## src/rtl/alu_share_arbiter_pkg.sv

```systemverilog
// ---------------------------------------------------------------------------
// alu_pkg
// Shared types for the ALU and its sharing arbiter.
//   alu_op_t    : 3-bit ALU operation code
//   ALU_*       : the operation codes the ALU implements; other codes
//                 make the ALU return result 0 and EQ 0
//   arb_state_t : arbiter FSM states
// ---------------------------------------------------------------------------
package alu_pkg;

    typedef logic [2:0] alu_op_t;

    localparam alu_op_t ALU_ADD = 3'b000;
    localparam alu_op_t ALU_SUB = 3'b001;
    localparam alu_op_t ALU_AND = 3'b010;
    localparam alu_op_t ALU_XOR = 3'b100;

    typedef enum logic [1:0] {
        IDLE = 2'd0,
        EXEC = 2'd1,
        RESP = 2'd2
    } arb_state_t;

endpackage

```

## src/rtl/alu_share_arbiter_rr_picker.sv

```systemverilog
// ---------------------------------------------------------------------------
// rr_picker
// Combinational round-robin priority select: returns the first asserted
// bit of valid at or after ptr, wrapping modulo NREQ.
//   valid     : request vector
//   ptr       : highest-priority index this cycle (must be < NREQ)
//   grant_oh  : one-hot winner, zero when nothing is valid
//   grant_idx : winner index, 0 when nothing is valid
//   found     : some bit of valid is set
// ---------------------------------------------------------------------------
module rr_picker #(
    parameter int NREQ  = 2,
    parameter int IDX_W = $clog2(NREQ)
) (
    input  logic [NREQ-1:0]  valid,
    input  logic [IDX_W-1:0] ptr,
    output logic [NREQ-1:0]  grant_oh,
    output logic [IDX_W-1:0] grant_idx,
    output logic             found
);

    // cand_idx[k] is the index examined at priority rank k.
    logic [IDX_W-1:0] cand_idx [NREQ];

    genvar gi;
    generate
        for (gi = 0; gi < NREQ; gi++) begin : g_cand
            localparam logic [IDX_W:0] OFFSET = (IDX_W+1)'(gi);
            localparam logic [IDX_W:0] LIMIT  = (IDX_W+1)'(NREQ);
            logic [IDX_W:0] sum;
            // ptr < NREQ, so one conditional subtract is enough to wrap.
            assign sum          = {1'b0, ptr} + OFFSET;
            assign cand_idx[gi] = (sum >= LIMIT) ? IDX_W'(sum - LIMIT) : sum[IDX_W-1:0];
        end
    endgenerate

    always_comb begin
        found     = 1'b0;
        grant_idx = '0;
        for (int i = 0; i < NREQ; i++) begin
            if (!found && valid[cand_idx[i]]) begin
                found     = 1'b1;
                grant_idx = cand_idx[i];
            end
        end
        grant_oh = '0;
        if (found) begin
            grant_oh[grant_idx] = 1'b1;
        end
    end

endmodule

```

## src/rtl/alu_share_arbiter.sv

```systemverilog
// ---------------------------------------------------------------------------
// alu_share_arbiter
// Shares one combinational ALU between NREQ requesters. A round-robin winner
// is accepted (req_ready), its operands are registered onto the ALU inputs,
// the ALU outputs are captured one cycle later, and the response is held on
// the shared result bus until the owning requester takes it.
//   clk, rst_n              : clock, asynchronous active-low reset
//   req_valid/req_ready     : per-requester request handshake
//   req_SrcA/SrcB/ALUctrl   : packed per-requester operands and op
//   rsp_valid/rsp_ready     : per-requester response handshake
//   rsp_ALUResult/rsp_EQ    : registered result and equality flag
//   SrcA/SrcB/ALUctrl       : registered drive to the ALU
//   ALUResult/EQ            : ALU outputs
//   busy                    : arbiter not idle
// ---------------------------------------------------------------------------
module alu_share_arbiter
    import alu_pkg::*;
#(
    parameter int WIDTH = 32,
    parameter int NREQ  = 2
) (
    input  logic                  clk,
    input  logic                  rst_n,
    input  logic [NREQ-1:0]       req_valid,
    output logic [NREQ-1:0]       req_ready,
    input  logic [NREQ*WIDTH-1:0] req_SrcA,
    input  logic [NREQ*WIDTH-1:0] req_SrcB,
    input  logic [NREQ*3-1:0]     req_ALUctrl,
    output logic [NREQ-1:0]       rsp_valid,
    input  logic [NREQ-1:0]       rsp_ready,
    output logic [WIDTH-1:0]      rsp_ALUResult,
    output logic                  rsp_EQ,
    output logic [WIDTH-1:0]      SrcA,
    output logic [WIDTH-1:0]      SrcB,
    output logic [2:0]            ALUctrl,
    input  logic [WIDTH-1:0]      ALUResult,
    input  logic                  EQ,
    output logic                  busy
);

    localparam int IDX_W = $clog2(NREQ);
    localparam logic [IDX_W-1:0] LAST_IDX = IDX_W'(NREQ - 1);

    arb_state_t       state_q,    state_d;
    logic [IDX_W-1:0] rr_ptr_q,   rr_ptr_d;
    logic [IDX_W-1:0] grant_q,    grant_d;
    logic [WIDTH-1:0] src_a_q,    src_a_d;
    logic [WIDTH-1:0] src_b_q,    src_b_d;
    alu_op_t          alu_ctrl_q, alu_ctrl_d;
    logic [WIDTH-1:0] result_q,   result_d;
    logic             eq_q,       eq_d;
    logic [NREQ-1:0]  rsp_valid_q, rsp_valid_d;
    logic             busy_q,     busy_d;

    // Unpacked views of the per-requester operand buses.
    logic [WIDTH-1:0] op_a   [NREQ];
    logic [WIDTH-1:0] op_b   [NREQ];
    alu_op_t          op_ctl [NREQ];

    genvar gi;
    generate
        for (gi = 0; gi < NREQ; gi++) begin : g_unpack
            assign op_a[gi]   = req_SrcA[gi*WIDTH +: WIDTH];
            assign op_b[gi]   = req_SrcB[gi*WIDTH +: WIDTH];
            assign op_ctl[gi] = req_ALUctrl[gi*3 +: 3];
        end
    endgenerate

    logic             accept_rsp;
    logic [IDX_W-1:0] next_ptr;
    logic [IDX_W-1:0] pick_ptr;
    logic [NREQ-1:0]  pick_oh;
    logic [IDX_W-1:0] pick_idx;
    logic             pick_found;
    logic             take;

    // When the held response is taken, the pointer moves past its owner in
    // the same cycle so a back-to-back grant already sees the new priority.
    assign accept_rsp = (state_q == RESP) && rsp_ready[grant_q];
    assign next_ptr   = (grant_q == LAST_IDX) ? '0 : grant_q + 1'b1;
    assign pick_ptr   = accept_rsp ? next_ptr : rr_ptr_q;

    rr_picker #(
        .NREQ  (NREQ),
        .IDX_W (IDX_W)
    ) u_picker (
        .valid     (req_valid),
        .ptr       (pick_ptr),
        .grant_oh  (pick_oh),
        .grant_idx (pick_idx),
        .found     (pick_found)
    );

    assign take      = pick_found && ((state_q == IDLE) || accept_rsp);
    assign req_ready = take ? pick_oh : '0;

    always_comb begin
        state_d    = state_q;
        rr_ptr_d   = rr_ptr_q;
        grant_d    = grant_q;
        src_a_d    = src_a_q;
        src_b_d    = src_b_q;
        alu_ctrl_d = alu_ctrl_q;
        result_d   = result_q;
        eq_d       = eq_q;

        case (state_q)
            EXEC: begin
                result_d = ALUResult;
                eq_d     = EQ;
                state_d  = RESP;
            end
            RESP: begin
                if (accept_rsp) begin
                    rr_ptr_d = next_ptr;
                    state_d  = IDLE;
                end
            end
            default: ;
        endcase

        // ALU-drive registers only change on a grant, so they hold in IDLE.
        if (take) begin
            grant_d    = pick_idx;
            src_a_d    = op_a[pick_idx];
            src_b_d    = op_b[pick_idx];
            alu_ctrl_d = op_ctl[pick_idx];
            state_d    = EXEC;
        end

        rsp_valid_d = '0;
        if (state_d == RESP) begin
            rsp_valid_d[grant_d] = 1'b1;
        end
        busy_d = (state_d != IDLE);
    end

    always_ff @(posedge clk or negedge rst_n) begin
        if (!rst_n) begin
            state_q     <= IDLE;
            rr_ptr_q    <= '0;
            grant_q     <= '0;
            src_a_q     <= '0;
            src_b_q     <= '0;
            alu_ctrl_q  <= ALU_ADD;
            result_q    <= '0;
            eq_q        <= 1'b0;
            rsp_valid_q <= '0;
            busy_q      <= 1'b0;
        end else begin
            state_q     <= state_d;
            rr_ptr_q    <= rr_ptr_d;
            grant_q     <= grant_d;
            src_a_q     <= src_a_d;
            src_b_q     <= src_b_d;
            alu_ctrl_q  <= alu_ctrl_d;
            result_q    <= result_d;
            eq_q        <= eq_d;
            rsp_valid_q <= rsp_valid_d;
            busy_q      <= busy_d;
        end
    end

    assign SrcA          = src_a_q;
    assign SrcB          = src_b_q;
    assign ALUctrl       = alu_ctrl_q;
    assign rsp_ALUResult = result_q;
    assign rsp_EQ        = eq_q;
    assign rsp_valid     = rsp_valid_q;
    assign busy          = busy_q;

endmodule

```

## config.mk

```make
export PLATFORM = ihp-sg13g2
export DESIGN_NAME = alu_share_arbiter
export DESIGN_NICKNAME = d
export VERILOG_FILES = /design/src/rtl/alu_share_arbiter_pkg.sv /design/src/rtl/alu_share_arbiter_rr_picker.sv /design/src/rtl/alu_share_arbiter.sv
export SDC_FILE = /design/constraint.sdc
export NUM_CORES = 1
export LEC_CHECK = 0
export BUFFER_PORTS_ARGS = -buffer_cell sg13g2_buf_4
export CORE_UTILIZATION = 48
export CTS_BUF_LIST = sg13g2_buf_2 sg13g2_buf_4 sg13g2_buf_8
export DETAILED_ROUTE_END_ITERATION = 8
export HOLD_SLACK_MARGIN = 0.1
export PLACE_DENSITY = 0.82
export RECOVER_POWER = 50
export SETUP_SLACK_MARGIN = 0.4
export SLEW_MARGIN = 0
export SYNTH_ARGS = -nofsm -noshare
export SYNTH_HDL_FRONTEND = slang
export SYNTH_SLANG_ARGS = --single-unit
```

## constraint.sdc

```tcl
create_clock -name clk -period 1.9 [get_ports clk]
set_clock_uncertainty 0.2 [all_clocks]
set_input_delay 0.38 -clock clk [delete_from_list [all_inputs] [get_ports clk]]
set_output_delay 0.38 -clock clk [all_outputs]
set_load 0.01 [all_outputs]
```

## ihp-sg13g2_excerpts/config.mk

```make
# From ihp-sg13g2/config.mk (excerpt)
# The design's config.mk overrides what is set with ?=.
export DONT_USE_CELLS += \
sg13g2_lgcp_1 \
sg13g2_sighold \
sg13g2_slgcp_1 \
sg13g2_dfrbp_2
export IO_PLACER_V ?= Metal2
export IO_PLACER_H ?= Metal3
export CORE_MARGIN ?= 17.5
export PLACE_DENSITY ?= 0.65
export MIN_ROUTING_LAYER    ?= Metal2
export MAX_ROUTING_LAYER    ?= Metal5
```

## ihp-sg13g2_excerpts/tech.lef

```lef
# From ihp-sg13g2/lef/sg13g2_tech.lef (excerpt)
LAYER Metal1
  TYPE ROUTING ;
  DIRECTION HORIZONTAL ;
  PITCH 0.42 ;
  WIDTH 0.16 ;
END Metal1
LAYER Metal2
  TYPE ROUTING ;
  DIRECTION VERTICAL ;
  PITCH 0.48 ;
  WIDTH 0.20 ;
END Metal2
LAYER Metal3
  TYPE ROUTING ;
  DIRECTION HORIZONTAL ;
  PITCH 0.42 ;
  WIDTH 0.20 ;
END Metal3
LAYER Metal4
  TYPE ROUTING ;
  DIRECTION VERTICAL ;
  PITCH 0.48 ;
  WIDTH 0.20 ;
END Metal4
LAYER Metal5
  TYPE ROUTING ;
  DIRECTION HORIZONTAL ;
  PITCH 0.42 ;
  WIDTH 0.20 ;
END Metal5
# From ihp-sg13g2/lef/sg13g2_stdcell.lef (excerpt)
SITE CoreSite
  CLASS CORE ;
  SIZE 0.48 BY 3.78 ;
END CoreSite
```

## ihp-sg13g2_excerpts/setRC.tcl

```tcl
# From ihp-sg13g2/setRC.tcl (excerpt)
# Resistance in kohm and capacitance in pF, per um of wire. Final timing uses extracted values instead.
set_layer_rc -layer Metal2 -resistance 2.53519E-03 -capacitance 1.69121E-04
set_layer_rc -layer Metal3 -resistance 1.54329E-03 -capacitance 1.82832E-04
set_layer_rc -layer Metal4 -resistance 6.31424E-04 -capacitance 1.66454E-04
set_layer_rc -layer Metal5 -resistance 6.84051E-04 -capacitance 8.57431E-05
set_wire_rc -signal -resistance 2.07259E-03 -capacitance 1.73072E-04
set_wire_rc -clock -resistance 2.48603E-03 -capacitance 1.44812E-04
```

## ihp-sg13g2_excerpts/cells.lib

```liberty
/* Excerpt of the cell library that the flow read, with its values unchanged. Cells: for some kinds
   of gate, the type with the most total area after synthesis (run 1). It also covers part of the
   worst setup path after layout (run 1). Some of that path's arcs have their delay table, in full.
   Of an arc's conditions, only those that set its delay on the path are kept. Further tables are
   examples, with their first few index points only. Other cells, attributes and tables are omitted.
   */
/* ihp-sg13g2/lib/sg13g2_stdcell_typ_1p20V_25C.lib */
library (sg13g2_stdcell_typ_1p20V_25C) {
  delay_model : table_lookup;
  capacitive_load_unit (1,pf);
  leakage_power_unit : "1pW";
  time_unit : "1ns";
  voltage_unit : "1V";
  nom_temperature : 25;
  nom_voltage : 1.2;
  operating_conditions (sg13g2_stdcell_typ_1p20V_25C) {
    process : 1;
    temperature : 25;
    voltage : 1.2;
  }
  lu_table_template (TIMING_DELAY_7x7ds1) {
    variable_1 : input_net_transition;
    variable_2 : total_output_net_capacitance;
  }
  power_lut_template (passive_POWER_7x1ds1) {
    variable_1 : input_transition_time;
  }
  cell (sg13g2_a21o_1) {
    area : 12.7008;
    pin (X) {
      direction : "output";
      function : "((A1*A2)+B1)";
      max_capacitance : 0.3;
      timing () {
        related_pin : "A1";
        timing_sense : positive_unate;
        timing_type : combinational;
        when : "!B1";
        cell_fall (TIMING_DELAY_7x7ds1) {
          index_1 ("0.0186, 0.0966, 0.174, 0.3294, 0.6408, 1.263, 2.5074");
          index_2 ("0.001, 0.0234, 0.039, 0.0648, 0.108, 0.18, 0.3");
          values ( \
            "0.0920313, 0.15567, 0.191379, 0.249237, 0.345431, 0.50541, 0.771917", \
            "0.121914, 0.18623, 0.222115, 0.27992, 0.376049, 0.536137, 0.802504", \
            "0.142003, 0.208081, 0.244239, 0.302252, 0.39852, 0.558587, 0.824769", \
            "0.171254, 0.24099, 0.277612, 0.336056, 0.432499, 0.592608, 0.85904", \
            "0.209216, 0.28636, 0.324124, 0.382978, 0.479533, 0.63979, 0.906487", \
            "0.254496, 0.345753, 0.386177, 0.447115, 0.543385, 0.703412, 0.970003", \
            "0.310362, 0.422948, 0.468375, 0.53322, 0.633791, 0.795325, 1.06228" \
          );
        }
      }
    }
    pin (A1) {
      direction : "input";
      capacitance : 0.00271758;
    }
    pin (A2) {
      direction : "input";
      capacitance : 0.00280734;
    }
    pin (B1) {
      direction : "input";
      capacitance : 0.00263163;
    }
  }
  cell (sg13g2_buf_4) {
    area : 14.5152;
    pin (X) {
      direction : "output";
      function : "A";
      max_capacitance : 1.2;
      timing () {
        related_pin : "A";
        timing_sense : positive_unate;
        timing_type : combinational;
        cell_fall (TIMING_DELAY_7x7ds1) {
          index_1 ("0.0186, 0.0966, 0.174, 0.3294, 0.6408, 1.263, 2.5074");
          index_2 ("0.001, 0.0936, 0.156, 0.2592, 0.432, 0.72, 1.2");
          values ( \
            "0.0624446, 0.126646, 0.162059, 0.219971, 0.3164, 0.47678, 0.744084", \
            "0.0998451, 0.165055, 0.200625, 0.258456, 0.354944, 0.515315, 0.782426", \
            "0.124525, 0.191821, 0.227359, 0.285247, 0.381483, 0.541902, 0.809068", \
            "0.159644, 0.231784, 0.267445, 0.325087, 0.421314, 0.581694, 0.848629", \
            "0.206049, 0.287523, 0.324136, 0.381138, 0.476863, 0.636349, 0.903047", \
            "0.260422, 0.356317, 0.393672, 0.451581, 0.546171, 0.704788, 0.970741", \
            "0.316414, 0.433542, 0.476436, 0.536923, 0.632485, 0.792146, 1.05667" \
          );
        }
      }
    }
    pin (A) {
      direction : "input";
      capacitance : 0.00370215;
    }
  }
  cell (sg13g2_buf_8) {
    area : 23.5872;
    cell_leakage_power : 692.69;
    pin (X) {
      direction : "output";
      function : "A";
      max_capacitance : 2.4;
    }
    pin (A) {
      direction : "input";
      capacitance : 0.00856578;
    }
  }
  cell (sg13g2_dfrbpq_1) {
    area : 48.9888;
    cell_leakage_power : 510.516;
    pin (Q) {
      direction : "output";
      function : "IQ";
      max_capacitance : 0.3;
    }
    pin (CLK) {
      direction : "input";
      capacitance : 0.00276968;
      internal_power () {
        rise_power (passive_POWER_7x1ds1) {
          index_1 ("0.0186, 0.0966");
          values ( \
            "0.0110468, 0.0106605" \
          );
        }
      }
    }
    pin (D) {
      direction : "input";
      capacitance : 0.00141962;
    }
    pin (RESET_B) {
      direction : "input";
      capacitance : 0.00508666;
    }
    ff (IQ,IQN) {
      clear : "RESET_B'";
      clocked_on : "CLK";
      next_state : "D";
    }
  }
  cell (sg13g2_mux2_1) {
    area : 18.144;
    cell_leakage_power : 246.339;
    pin (X) {
      direction : "output";
      function : "(!S*A0)+(S*A1)";
      max_capacitance : 0.3;
    }
    pin (A0) {
      direction : "input";
      capacitance : 0.00278055;
    }
    pin (A1) {
      direction : "input";
      capacitance : 0.00288461;
    }
    pin (S) {
      direction : "input";
      capacitance : 0.00505031;
    }
  }
  cell (sg13g2_nor2_2) {
    area : 10.8864;
    pin (Y) {
      direction : "output";
      function : "!(A+B)";
      max_capacitance : 0.3;
      timing () {
        related_pin : "B";
        timing_sense : negative_unate;
        timing_type : combinational;
        cell_fall (TIMING_DELAY_7x7ds1) {
          index_1 ("0.0186, 0.0966, 0.174, 0.3294, 0.6408, 1.263, 2.5074");
          index_2 ("0.001, 0.0234, 0.039, 0.0648, 0.108, 0.18, 0.3");
          values ( \
            "0.0197571, 0.0476104, 0.0650549, 0.0937577, 0.141823, 0.221673, 0.354802", \
            "0.0386333, 0.0870498, 0.10944, 0.141944, 0.191559, 0.271936, 0.405015", \
            "0.0485818, 0.112864, 0.141504, 0.180362, 0.23623, 0.320312, 0.454285", \
            "0.060578, 0.150354, 0.188545, 0.239802, 0.308881, 0.40617, 0.549165", \
            "0.0757694, 0.202549, 0.257308, 0.327136, 0.420615, 0.5438, 0.714947", \
            "0.0931214, 0.270547, 0.349765, 0.451501, 0.580804, 0.751288, 0.973879", \
            "0.108972, 0.352664, 0.46555, 0.612956, 0.803258, 1.04346, 1.35258" \
          );
        }
      }
    }
    pin (A) {
      direction : "input";
      capacitance : 0.00580332;
    }
    pin (B) {
      direction : "input";
      capacitance : 0.00560432;
    }
  }
  cell (sg13g2_o21ai_1) {
    area : 9.072;
    cell_leakage_power : 126.64;
    pin (Y) {
      direction : "output";
      function : "!((A1+A2)*B1)";
      max_capacitance : 0.3;
    }
    pin (A1) {
      direction : "input";
      capacitance : 0.00337155;
    }
    pin (A2) {
      direction : "input";
      capacitance : 0.0033406;
    }
    pin (B1) {
      direction : "input";
      capacitance : 0.00320963;
    }
  }
}
```

# After elaboration in Yosys (flattened, before gate mapping)
# Index checks and enable logic that the tools add are counted.
dict set report totals {
  reg_bits 107
  inputBits 173
  output_inout_bits 105
  word_cells 71
}
dict set report op_classes {
  bitwise_logic 1
  reduce_logical 9
  mux 34
  magnitude_cmp 10
  n_eq_ne 3
  add_sub_neg 4
}
# operator count
set op_table {}
lappend op_table {{$mux W32} 6}
lappend op_table {{$mux W1} 17}
lappend op_table {{$lt A1 B2 Y1 const B} 5}
lappend op_table {{$mux W2} 5}
lappend op_table {{$mux W3} 3}
lappend op_table {{$logic_and A1 B1 Y1} 5}
lappend op_table {{$eq A2 B2 Y1 const B} 2}
lappend op_table {{$ge A2 B2 Y1 const B} 2}
lappend op_table {{$pmux W2 S2} 1}
lappend op_table {{$add A1 B1 Y2 const B} 1}
lappend op_table {{$demux W1 S1} 2}
lappend op_table {{$eq A2 B1 Y1 const B} 1}
lappend op_table {{$ge A1 B1 Y1 const B} 2}
lappend op_table {{$ge A1 B2 Y1 const B} 1}
lappend op_table {{$logic_not A2 Y1} 1}
lappend op_table {{$not A1 Y2} 1}
lappend op_table {{$reduce_bool A2 Y1} 1}
lappend op_table {{$sub A1 B1 Y1 const B} 2}
lappend op_table {{$add A1 B1 Y1 const B} 1}
lappend op_table {{$logic_not A1 Y1} 1}
lappend op_table {{$logic_or A1 B1 Y1} 1}

# Depth between registers and ports, before layout
# Gate-level depths: netlist (run 1).
dict set report logic_depth {
  depth_word 19
  ltp_mapped 8
  ltp_nobuf 5
}

# Cells and area by module
# Synthesis (run 1) repeated with hierarchy kept, for this count alone.
dict set report hier_totals {
  cells_unflattened 335
  hier_area_um2 9043.0
}
# module cells_per_inst seq_area_each_um2 instances area_each_um2
set by_module_without_submodules {}
lappend by_module_without_submodules {alu_share_arbiter 329 5241.8 1 8994.0}
lappend by_module_without_submodules {rr_picker 6 0.0 1 49.0}

# Least setup slack after synthesis (run 1)
# OpenSTA, ideal clock, no wires.
dict set report synth_path {
  path_kind {input port to output port}
  startpoint {input rsp_ready[1]}
  endpoint {output req_ready[0]}
  slack_ns 0.210
  path_buffers 3
  arrival_time_ns 1.110
  stages 7
  required_ns 1.320
  cell_sequence {nand3b_1 > a21o_1 > o21ai_1 > buf_8 > buf_16 > buf_16 > nor2b_1}
}
dict set report synth_via {
  elab_chain_len 18
  elab_cells_between_ends 30
  classes_between {add/sub: 3; order compare: 4; mux: 17; reduce/logical: 6}
}
# item line_no
set synth_lines {}
lappend synth_lines {{from (decl)} alu_share_arbiter.sv:30} ;# input logic [NREQ-1:0] rsp_ready,
lappend synth_lines {{$mux W1 (implied by the code) * (2 in a row)} alu_share_arbiter.sv:79} ;# assign accept_rsp = (state_q == RESP) && rsp_ready[grant_q];
lappend synth_lines {{$logic_and A1 B1 Y1 *} alu_share_arbiter.sv:79}
lappend synth_lines {{$mux W1} -}
lappend synth_lines {{$ge A1 B2 Y1 / $sub A1 B1 Y1 (equally long branches)} alu_share_arbiter_rr_picker.sv:33} ;# assign cand_idx[gi] = (sum >= LIMIT) ? IDX_W'(sum - LIMIT) : sum[IDX_W-1:0];
lappend synth_lines {{$mux W1} alu_share_arbiter_rr_picker.sv:33}
lappend synth_lines {{$mux W1 (implied by the code) (2 in a row)} alu_share_arbiter_rr_picker.sv:41} ;# if (!found && valid[cand_idx[i]]) begin
lappend synth_lines {{$mux W1} alu_share_arbiter_rr_picker.sv:41}
lappend synth_lines {{$logic_not A1 Y1} alu_share_arbiter_rr_picker.sv:41}
lappend synth_lines {{$logic_and A1 B1 Y1} alu_share_arbiter_rr_picker.sv:41}
lappend synth_lines {{$mux W1} alu_share_arbiter_rr_picker.sv:41}
lappend synth_lines {{$lt A1 B2 Y1 (implied by the code) / $ge A1 B1 Y1 (equally long branches)} alu_share_arbiter_rr_picker.sv:48} ;# grant_oh[grant_idx] = 1'b1;
lappend synth_lines {{$logic_and A1 B1 Y1 (implied by the code)} alu_share_arbiter_rr_picker.sv:48}
lappend synth_lines {{$mux W1 (implied by the code)} alu_share_arbiter_rr_picker.sv:48}
lappend synth_lines {{$demux W1 S1} alu_share_arbiter_rr_picker.sv:48}
lappend synth_lines {{$mux W2} alu_share_arbiter_rr_picker.sv:47} ;# if (found) begin
lappend synth_lines {{$mux W2 *} alu_share_arbiter.sv:95} ;# assign req_ready = take ? pick_oh : '0;
lappend synth_lines {{to (decl)} alu_share_arbiter.sv:25} ;# output logic [NREQ-1:0] req_ready,
# Every way passes the cells marked *; elsewhere a longest branch is shown, timed or not. The select of a mux whose other input is x is not followed.

# Worst setup path after layout (run 1)
dict set report layout_path {
  startpoint {register state_q[1]}
  endpoint {output req_ready[1]}
}
dict set report layout_via {
  elab_chain_len 17
  elab_cells_between_ends 30
  classes_between {add/sub: 3; order compare: 4; eq/ne: 1; mux: 15; reduce/logical: 7}
}
# item line_no
set layout_lines {}
lappend layout_lines {{from (decl)} alu_share_arbiter.sv:44} ;# arb_state_t state_q, state_d;
lappend layout_lines {{from (signal assigned)} alu_share_arbiter.sv:151} ;# state_q <= state_d;
lappend layout_lines {{$eq A2 B2 Y1} alu_share_arbiter.sv:79}
lappend layout_lines {{$logic_and A1 B1 Y1} alu_share_arbiter.sv:79}
lappend layout_lines {{$mux W1} -}
lappend layout_lines {{$ge A1 B2 Y1 / $sub A1 B1 Y1 (equally long branches)} alu_share_arbiter_rr_picker.sv:33}
lappend layout_lines {{$mux W1} alu_share_arbiter_rr_picker.sv:33}
lappend layout_lines {{$mux W1 (implied by the code) (2 in a row)} alu_share_arbiter_rr_picker.sv:41}
lappend layout_lines {{$mux W1} alu_share_arbiter_rr_picker.sv:41}
lappend layout_lines {{$logic_not A1 Y1} alu_share_arbiter_rr_picker.sv:41}
lappend layout_lines {{$logic_and A1 B1 Y1} alu_share_arbiter_rr_picker.sv:41}
lappend layout_lines {{$mux W1} alu_share_arbiter_rr_picker.sv:41}
lappend layout_lines {{$lt A1 B2 Y1 (implied by the code) / $ge A1 B1 Y1 (equally long branches)} alu_share_arbiter_rr_picker.sv:48}
lappend layout_lines {{$logic_and A1 B1 Y1 (implied by the code)} alu_share_arbiter_rr_picker.sv:48}
lappend layout_lines {{$mux W1 (implied by the code)} alu_share_arbiter_rr_picker.sv:48}
lappend layout_lines {{$demux W1 S1} alu_share_arbiter_rr_picker.sv:48}
lappend layout_lines {{$mux W2} alu_share_arbiter_rr_picker.sv:47}
lappend layout_lines {{$mux W2 *} alu_share_arbiter.sv:95}
# Marks and branches as above.

# Use of the excerpt's cells after synthesis (run 1)
# cell count area_um2
set synth_cell_usage {}
lappend synth_cell_usage {dfrbpq_1 107 5241.8}
lappend synth_cell_usage {mux2_1 159 2884.9}
lappend synth_cell_usage {buf_8 14 330.2}
lappend synth_cell_usage {o21ai_1 5 45.4}
lappend synth_cell_usage {a21o_1 3 38.1}
lappend synth_cell_usage {{other types (12)} 32 442.7}
lappend synth_cell_usage {total 320 8983.1}

# Cell delays on the worst setup path of the routed design (run 1)
# Extracted parasitics: loads include the wires, and delays are computed at the effective capacitance, not at the whole load.
dict set report layout_path_start {
  path_kind {flip-flop to output port}
  launch_clock_arrival_ns 0.3310
}
# cell arc edges input_wire_delay_ns in_slew_ns fanout load_pF cell_delay_ns out_arrival_ns
set layout_path_arcs {}
lappend layout_path_arcs {dfrbpq_2 {CLK -> Q} {rise -> rise} 0.0000 0.0358 5 0.0237 0.2111 0.5421}
lappend layout_path_arcs {nand3b_1 {C -> Y} {rise -> fall} 0.0004 0.0598 2 0.0100 0.1290 0.6714}
lappend layout_path_arcs {a21o_1 {A1 -> X} {fall -> fall} 0.0002 0.1061 1 0.0052 0.1365 0.8081}
lappend layout_path_arcs {o21ai_1 {A1 -> Y} {fall -> rise} 0.0000 0.0331 2 0.0098 0.1341 0.9422}
lappend layout_path_arcs {buf_2 {A -> X} {rise -> rise} 0.0001 0.1297 2 0.0144 0.1248 1.0672}
lappend layout_path_arcs {buf_8 {A -> X} {rise -> rise} 0.0001 0.0434 2 0.0299 0.0792 1.1464}
lappend layout_path_arcs {nor2_2 {B -> Y} {rise -> fall} 0.0003 0.0286 2 0.0109 0.0356 1.1823}
lappend layout_path_arcs {buf_4 {A -> X} {fall -> fall} 0.0001 0.0367 1 0.0220 0.0856 1.2680}
dict set report layout_capture {
  arrival_time_ns 1.2685
  required_ns 1.3200
  slack_ns 0.0515
}

==> impl_metrics.env, run 1 <==
export IMPL_criticalPathCategory="flop to primary output"
export IMPL_cts_sinks=107
export IMPL_place_inst=628
export IMPL_synth_nets=493
export IMPL_routed_wl_um=23100
export IMPL_fill_cells=619
export IMPL_critPathMaxStageDelay_ns=0.21
export IMPL_period_minus_slack_ns=1.85
export IMPL_final_common_cell="buf_4"
export IMPL_fmax_mhz=541
export IMPL_report_final_slew_viol_count=0
export IMPL_p_leak_nw=401
export IMPL_yosysUniqueCellTypes=17
export IMPL_cts_htree_levels=4
export IMPL_grt_overflow=0
export IMPL_antennaDiodeCount=0
export IMPL_grt_antenna_before_repair=0
export IMPL_cpMaxStageDelayCell="dfrbpq_2"
export IMPL_fin_tns_setup_ns=0
export IMPL_cts_max_path_buffers=2
export IMPL_final_util=0.795
export IMPL_setup_slack_ns=0.0515
export IMPL_violations="max-fanout violations"
export IMPL_path_cells="nand3b_1 -> a21o_1 -> o21ai_1 -> buf_2 -> buf_8 -> nor2_2 -> buf_4"
export IMPL_worstSetupStartpointType="flop"
export IMPL_most_common_layout_cells="buf_4, mux2_1, dfrbpq_1, dlygate4sd3_1, buf_1"
export IMPL_area_growth_synth_to_final_pct=59.5
export IMPL_routed_wl_metal4_um=116
export IMPL_ys_seq_area_frac=0.584
export IMPL_wl_per_cell_um=33.1
export IMPL_maxCapViolCount=0
export IMPL_clock_latency_ns=0.33
export IMPL_yosysTopAreaCell="dfrbpq_1"
export IMPL_drc_errors=0
export IMPL_nets=868
export IMPL_cts_root_buf="buf_4"
export IMPL_finalHoldViolations=0
export IMPL_syn_cell_area_um2=8980
export IMPL_synth_area_leaders="dfrbpq_1, mux2_1, buf_8, mux2_2, buf_16"
export IMPL_clkSlewWorstSetupHoldPaths_ns=0.04
export IMPL_dieArea_um2=29500
export IMPL_rsz0062_at_grt="yes"
export IMPL_slew_headroom=0.848
export IMPL_worst_ir_drop_vdd_v=0.00643
export IMPL_p_comb_frac=0.091
export IMPL_die_w_um=172
export IMPL_via_count=3719
export IMPL_grt_pass1_vias=4250
export IMPL_synthFlopType="dfrbpq_1"
export IMPL_vias_per_cell=5.33
export IMPL_numCtsBuffers=17
export IMPL_core_area_um2=18000
export IMPL_drive_gt1_frac=0.477
export IMPL_routed_wl_metal3_um=9910
export IMPL_hold_class="flop to flop"
export IMPL_layout_cells_non_filler=698
export IMPL_status="complete, but fails checks"
export IMPL_grt_first_pass_wirelength_um=33100
export IMPL_synth_cells=320
export IMPL_gp_congestion=0.597
export IMPL_worst_ep_arrival_time_ns=1.27
export IMPL_finalSetupViolCount=0
export IMPL_worst_slew_pin_slew_ns=0.381
export IMPL_p_per_area_nw_per_um2=322
export IMPL_ant_nets=0
export IMPL_top_level_ports=278
export IMPL_hpwl_um=18600
export IMPL_wl_metal2_um=13100
export IMPL_drt_initial_drc_count=182
export IMPL_grt_usage=0.104
export IMPL_cts_tree="done"
export IMPL_yosysTopAreaCellShare=0.584
export IMPL_die_y_um=172
export IMPL_p_seq_frac=0.656
export IMPL_ys_ff_latch=107
export IMPL_holdWs_ns=0.120
export IMPL_p_int_mw=3.98
export IMPL_cp_end_kind="primary output"
export IMPL_crit_fanout=5
export IMPL_floorplan_rows=35
export IMPL_p_switching_uw=641
export IMPL_io_buffers=277
export IMPL_switching_share=0.139
export IMPL_clockPowerShare=0.254
export IMPL_preCtsSetupSlack_ns=0.0289
export IMPL_start_util=0.498
export IMPL_fin_crit_sh=0.973
export IMPL_tapCellCount=0
export IMPL_drv_fanout=1
export IMPL_cp_required_ns=1.32
export IMPL_first_pass_iters=4
export IMPL_grt_max_degree=17
export IMPL_syn_mean_instance_area_um2=28.1
export IMPL_ys_warn_count=1
[worst max-delay path: cells and delay by family, from the launching register on]
family,cells,cell delay [ns]
flip-flops,1,0.21
buffers and inverters,3,0.29
AO/OA/AOI/OAI,2,0.27
AND/OR/NAND/NOR,2,0.17
[cell families (layout without fill, tap and decap cells)]
kind of cell,count (synthesis),in the layout,share of synthesized area
compound gates,9,9,0.0109
mux,168,168,0.341
simple gates,12,12,0.0119
buf+inv,24,402,0.0525
flops,107,107,0.584
[power groups by stage]
stage | logic [mW] | registers, mW | clock network, mW
6_report | 0.419 | 3.03 | 1.17
5_1_grt | 0.444 | 3.02 | 1.27
4_1_cts | 0.415 | 3.03 | 1.20
3_5_place_dp | 0.356 | 3.06 | 0
3_3_place_gp | 0.349 | 3.06 | 0
2_1_floorplan | 0.120 | 3.06 | 0
[synthesized netlist by cell type, drive strengths merged (2+ instances only)]
cell,count
a21o,3
buf,20
dfrbpq,107
inv,4
mux2,168
nand2,2
nand3b,2
nor2,3
nor2b,2
o21ai,5
[state kept, by name (all words and copies together), names as in the netlist]
| name | count |
|---|---|
| grant_q | 1 |
| ALUctrl | 3 |
| rr_ptr_q | 1 |
| rsp_EQ | 1 |
| busy | 1 |
| SrcA | 32 |
| state_q | 2 |
| rsp_ALUResult | 32 |
| SrcB | 32 |
| rsp_valid | 2 |
[final timing paths]
path / startpoint / endpoint / slack [ns] / cells past startpoint
max: state_q[1] / req_ready[1] / 0.05 / 7
min: SrcA[6] / SrcA[6] / 0.12 / 1
max reg2reg: state_q[1] / SrcB[13] / 0.14 / 9
min reg2reg: SrcA[6] / SrcA[6] / 0.12 / 1
max in group asynchronous: rst_n / rsp_ALUResult[3] / 0.42 / 4
min in group asynchronous: rst_n / SrcA[3] / 0.54 / 2
[metal layers]
layer | vias to the layer above | GRT usage | share of wire
Metal1 | 1990 | - | -
Metal2 | 1696 | 0.270 | 0.57
Metal3 | 33 | 0.156 | 0.43
Metal4 | 0 | 0 | 0.0050
Metal5 | - | 0 | 0
[cell type report]
| cell class | instances | area (um2) | area share |
|---|---|---|---|
| multi-input cells | 189 | 3280 | 0.229 |
| flip-flops and latches | 107 | 5250 | 0.366 |
| repair buffers | 376 | 5370 | 0.374 |
| clock inverters | 5 | 27.2 | 0.00190 |
| inverters | 4 | 21.8 | 0.00152 |
| clock buffers | 17 | 392 | 0.0273 |
[per-stage QoR]
stage	cell area (um2)	total power, mW
floorplan	8990	3.18
global placement	13100	3.41
detailed placement	13100	3.42
CTS	14300	4.64
global route	14300	4.74
finish	14300	4.62
[timing repair]
action	CTS	global route
endpoints found under the setup margin	66	70
endpoints found under the hold margin	37	1
pin swaps	3	3
resized for setup	14	1
hold buffers	37	1
setup buffers	4	6
Power figures use the tool's default switching activity.
==> inputs of run 2 (changes only) <==
--- a/config.mk
+++ b/config.mk
@@ -5,10 +5,10 @@
 export SDC_FILE = /design/constraint.sdc
 export NUM_CORES = 1
 export LEC_CHECK = 0
-export BUFFER_PORTS_ARGS = -buffer_cell sg13g2_buf_4
-export CORE_UTILIZATION = 48
+export CORE_UTILIZATION = 63
 export CTS_BUF_LIST = sg13g2_buf_2 sg13g2_buf_4 sg13g2_buf_8
 export DETAILED_ROUTE_END_ITERATION = 8
+export DONT_BUFFER_PORTS = 1
 export HOLD_SLACK_MARGIN = 0.1
 export PLACE_DENSITY = 0.82
 export RECOVER_POWER = 50
==> run 2 against run 1 <==
Compared with the run above:
- the run ends with negative hold slack, max-fanout violations unresolved
- via count rose by 3.6%
- critical path depth fell by 1
- utilization rose by 11 points
- largest power group unchanged
- critical path type unchanged
- clock-buffer cell count did not move
- critical endpoint is now req_ready[0]
- combinational power fell by 3%
- final cell count fell by 21%
==> impl_metrics.env, run 2 (synthesized netlist as in run 1, its figures left out) <==
export IMPL_status="complete, but fails checks"
export IMPL_start_util=0.644
export IMPL_path_buf_inv=2
export IMPL_grt_antenna_before_repair=0
export IMPL_fmax_mhz=560
export IMPL_vias_per_cell=7.03
export IMPL_hpwl_um=13900
export IMPL_critPathMaxStageDelay_ns=0.19
export IMPL_drive_gt1_frac=0.115
export IMPL_finalHoldViolations=75
export IMPL_final_common_cell="dlygate4sd3_1"
export IMPL_r2r_start="state_q[0]"
export IMPL_tapCellCount=0
export IMPL_period_minus_slack_ns=1.79
export IMPL_cp_top_family="simple AND/OR/NAND/NOR gates"
export IMPL_grt_max_degree=108
export IMPL_design_area_um2=12600
export IMPL_clock_latency_ns=0.33
export IMPL_report_final_slew_viol_count=0
export IMPL_p_leak_nw=245
export IMPL_p_per_area_nw_per_um2=369
export IMPL_cp_end_kind="primary output"
export IMPL_worst_ep_arrival_time_ns=1.21
export IMPL_hold_class="input port to async pin"
export IMPL_criticalPathCategory="flop to primary output"
export IMPL_grt_first_pass_wirelength_um=30100
export IMPL_clockPowerShare=0.262
export IMPL_maxCapViolCount=0
export IMPL_wl_per_cell_um=49.1
export IMPL_slew_headroom=0.907
export IMPL_clkSlewWorstSetupHoldPaths_ns=0.04
export IMPL_drv_fanout=1
export IMPL_ant_nets=0
export IMPL_gp_congestion=0.599
export IMPL_cts_sinks=107
export IMPL_cp_required_ns=1.32
export IMPL_holdWs_ns=-0.0536
export IMPL_dieArea_um2=23800
export IMPL_cpMaxStageDelayCell="dfrbpq_2"
export IMPL_finalSetupViolCount=0
export IMPL_cts_htree_levels=4
export IMPL_path_cells="nand3b_1 -> a21o_1 -> o21ai_1 -> buf_2 -> buf_8 -> nor2b_2"
export IMPL_crit_start="state_q[0]"
export IMPL_core_area_um2=13900
export IMPL_grt_usage=0.119
export IMPL_p_int_mw=3.98
export IMPL_first_pass_iters=4
export IMPL_nets=718
export IMPL_drc_errors=0
export IMPL_worst_ir_drop_vdd_v=0.0109
export IMPL_crit_fanout=3
export IMPL_cts_tree="done"
export IMPL_violations="negative hold slack, max-fanout violations"
export IMPL_fin_crit_sh=0.941
export IMPL_p_seq_frac=0.651
export IMPL_die_w_um=154
export IMPL_top_level_ports=278
export IMPL_p_switching_uw=676
export IMPL_area_growth_synth_to_final_pct=40.4
export IMPL_grt_overflow=0
export IMPL_switching_share=0.145
export IMPL_cts_max_path_buffers=2
export IMPL_antennaDiodeCount=0
export IMPL_rsz0062_at_grt="yes"
export IMPL_p_comb_frac=0.087
export IMPL_via_count=3852
export IMPL_grt_pass1_vias=3327
export IMPL_worstSetupStartpointType="flop"
export IMPL_most_common_layout_cells="dlygate4sd3_1, mux2_1, dfrbpq_1, buf_8, buf_1"
export IMPL_numCtsBuffers=17
export IMPL_io_buffers=0
export IMPL_drt_initial_drc_count=254
export IMPL_worst_slew_pin_slew_ns=0.234
export IMPL_floorplan_rows=31
export IMPL_placed_area_um2=8880
export IMPL_routed_wl_um=26900
export IMPL_die_y_um=154
export IMPL_cts_root_buf="buf_4"
export IMPL_fin_tns_setup_ns=0
run 2: timing repair:
| action | in CTS | in global routing |
|---|---|---|
| hold buffers | 101 | 70 |
| setup endpoints to repair | 63 | 88 |
| pin swaps | 3 | 3 |
| cloned | 0 | 0 |
| gates resized for setup | 22 | 20 |
| hold endpoints to repair | 210 | 174 |
| setup buffers | 8 | 16 |
run 2: stage by stage:
stage	hold slack [ns]	setup slack (ns)	std cells	utilization	power (mW)
CTS	-0.0227	0.127	462	0.798	4.47
finish	-0.0536	0.113	548	0.904	4.65
global route	-0.0603	0.0496	548	0.904	4.74
floorplan	0.0802	0.230	320	-	3.18
detailed placement	0.102	0.0991	331	0.637	3.18
global placement	0.106	0.132	331	0.637	3.18
run 2: power groups by stage:
| stage | Combinational, mW | Clock, mW | Sequential, mW |
|---|---|---|---|
| 3_5_place_dp | 0.120 | 0 | 3.06 |
| 2_1_floorplan | 0.120 | 0 | 3.06 |
| 6_report | 0.406 | 1.22 | 3.03 |
| 4_1_cts | 0.261 | 1.18 | 3.03 |
| 3_3_place_gp | 0.117 | 0 | 3.06 |
| 5_1_grt | 0.420 | 1.30 | 3.02 |
run 2: final timing paths:
path | endpoint | slack (ns) | cells after the start
setup / recovery | req_ready[0] | 0.11 | 6
setup reg to reg | SrcB[3] | 0.20 | 11
hold reg to reg | rsp_valid[0] | 0.11 | 1
min in group clk | rsp_valid[0] | 0.11 | 1
max in group asynchronous | rsp_ALUResult[24] | 1.47 | 0
hold / removal | SrcB[18] | -0.05 | 0
run 2: metal layers:
| layer | up-vias | track usage | routed length [um] |
|---|---|---|---|
| Metal1 | 1687 | - | - |
| Metal2 | 1980 | 0.332 | 15500 |
| Metal3 | 183 | 0.162 | 9920 |
| Metal4 | 2 | 0.00384 | 1510 |
| Metal5 | - | 0 | 6 |
run 2: final cells by class:
cell class                      count  area (um2)
Timing Repair Buffer              226        3640
Sequential cell                   107        5250
Fill cell                         280        1340
Multi-Input combinational cell    189        3280
Inverter                            4        21.8
Clock inverter                      5        27.2
Clock buffer                       17         392
run 2: worst register-to-register path, stage by stage (launching register included):
cell and delay, ns:
dfrbpq_2 0.19, nand3b_1 0.13, a21o_1 0.13, o21ai_1 0.11, buf_2 0.12, buf_1 0.07
buf_2 0.09, buf_8 0.09, buf_16 0.08, buf_1 0.09, mux2_1 0.17, mux2_1 0.12
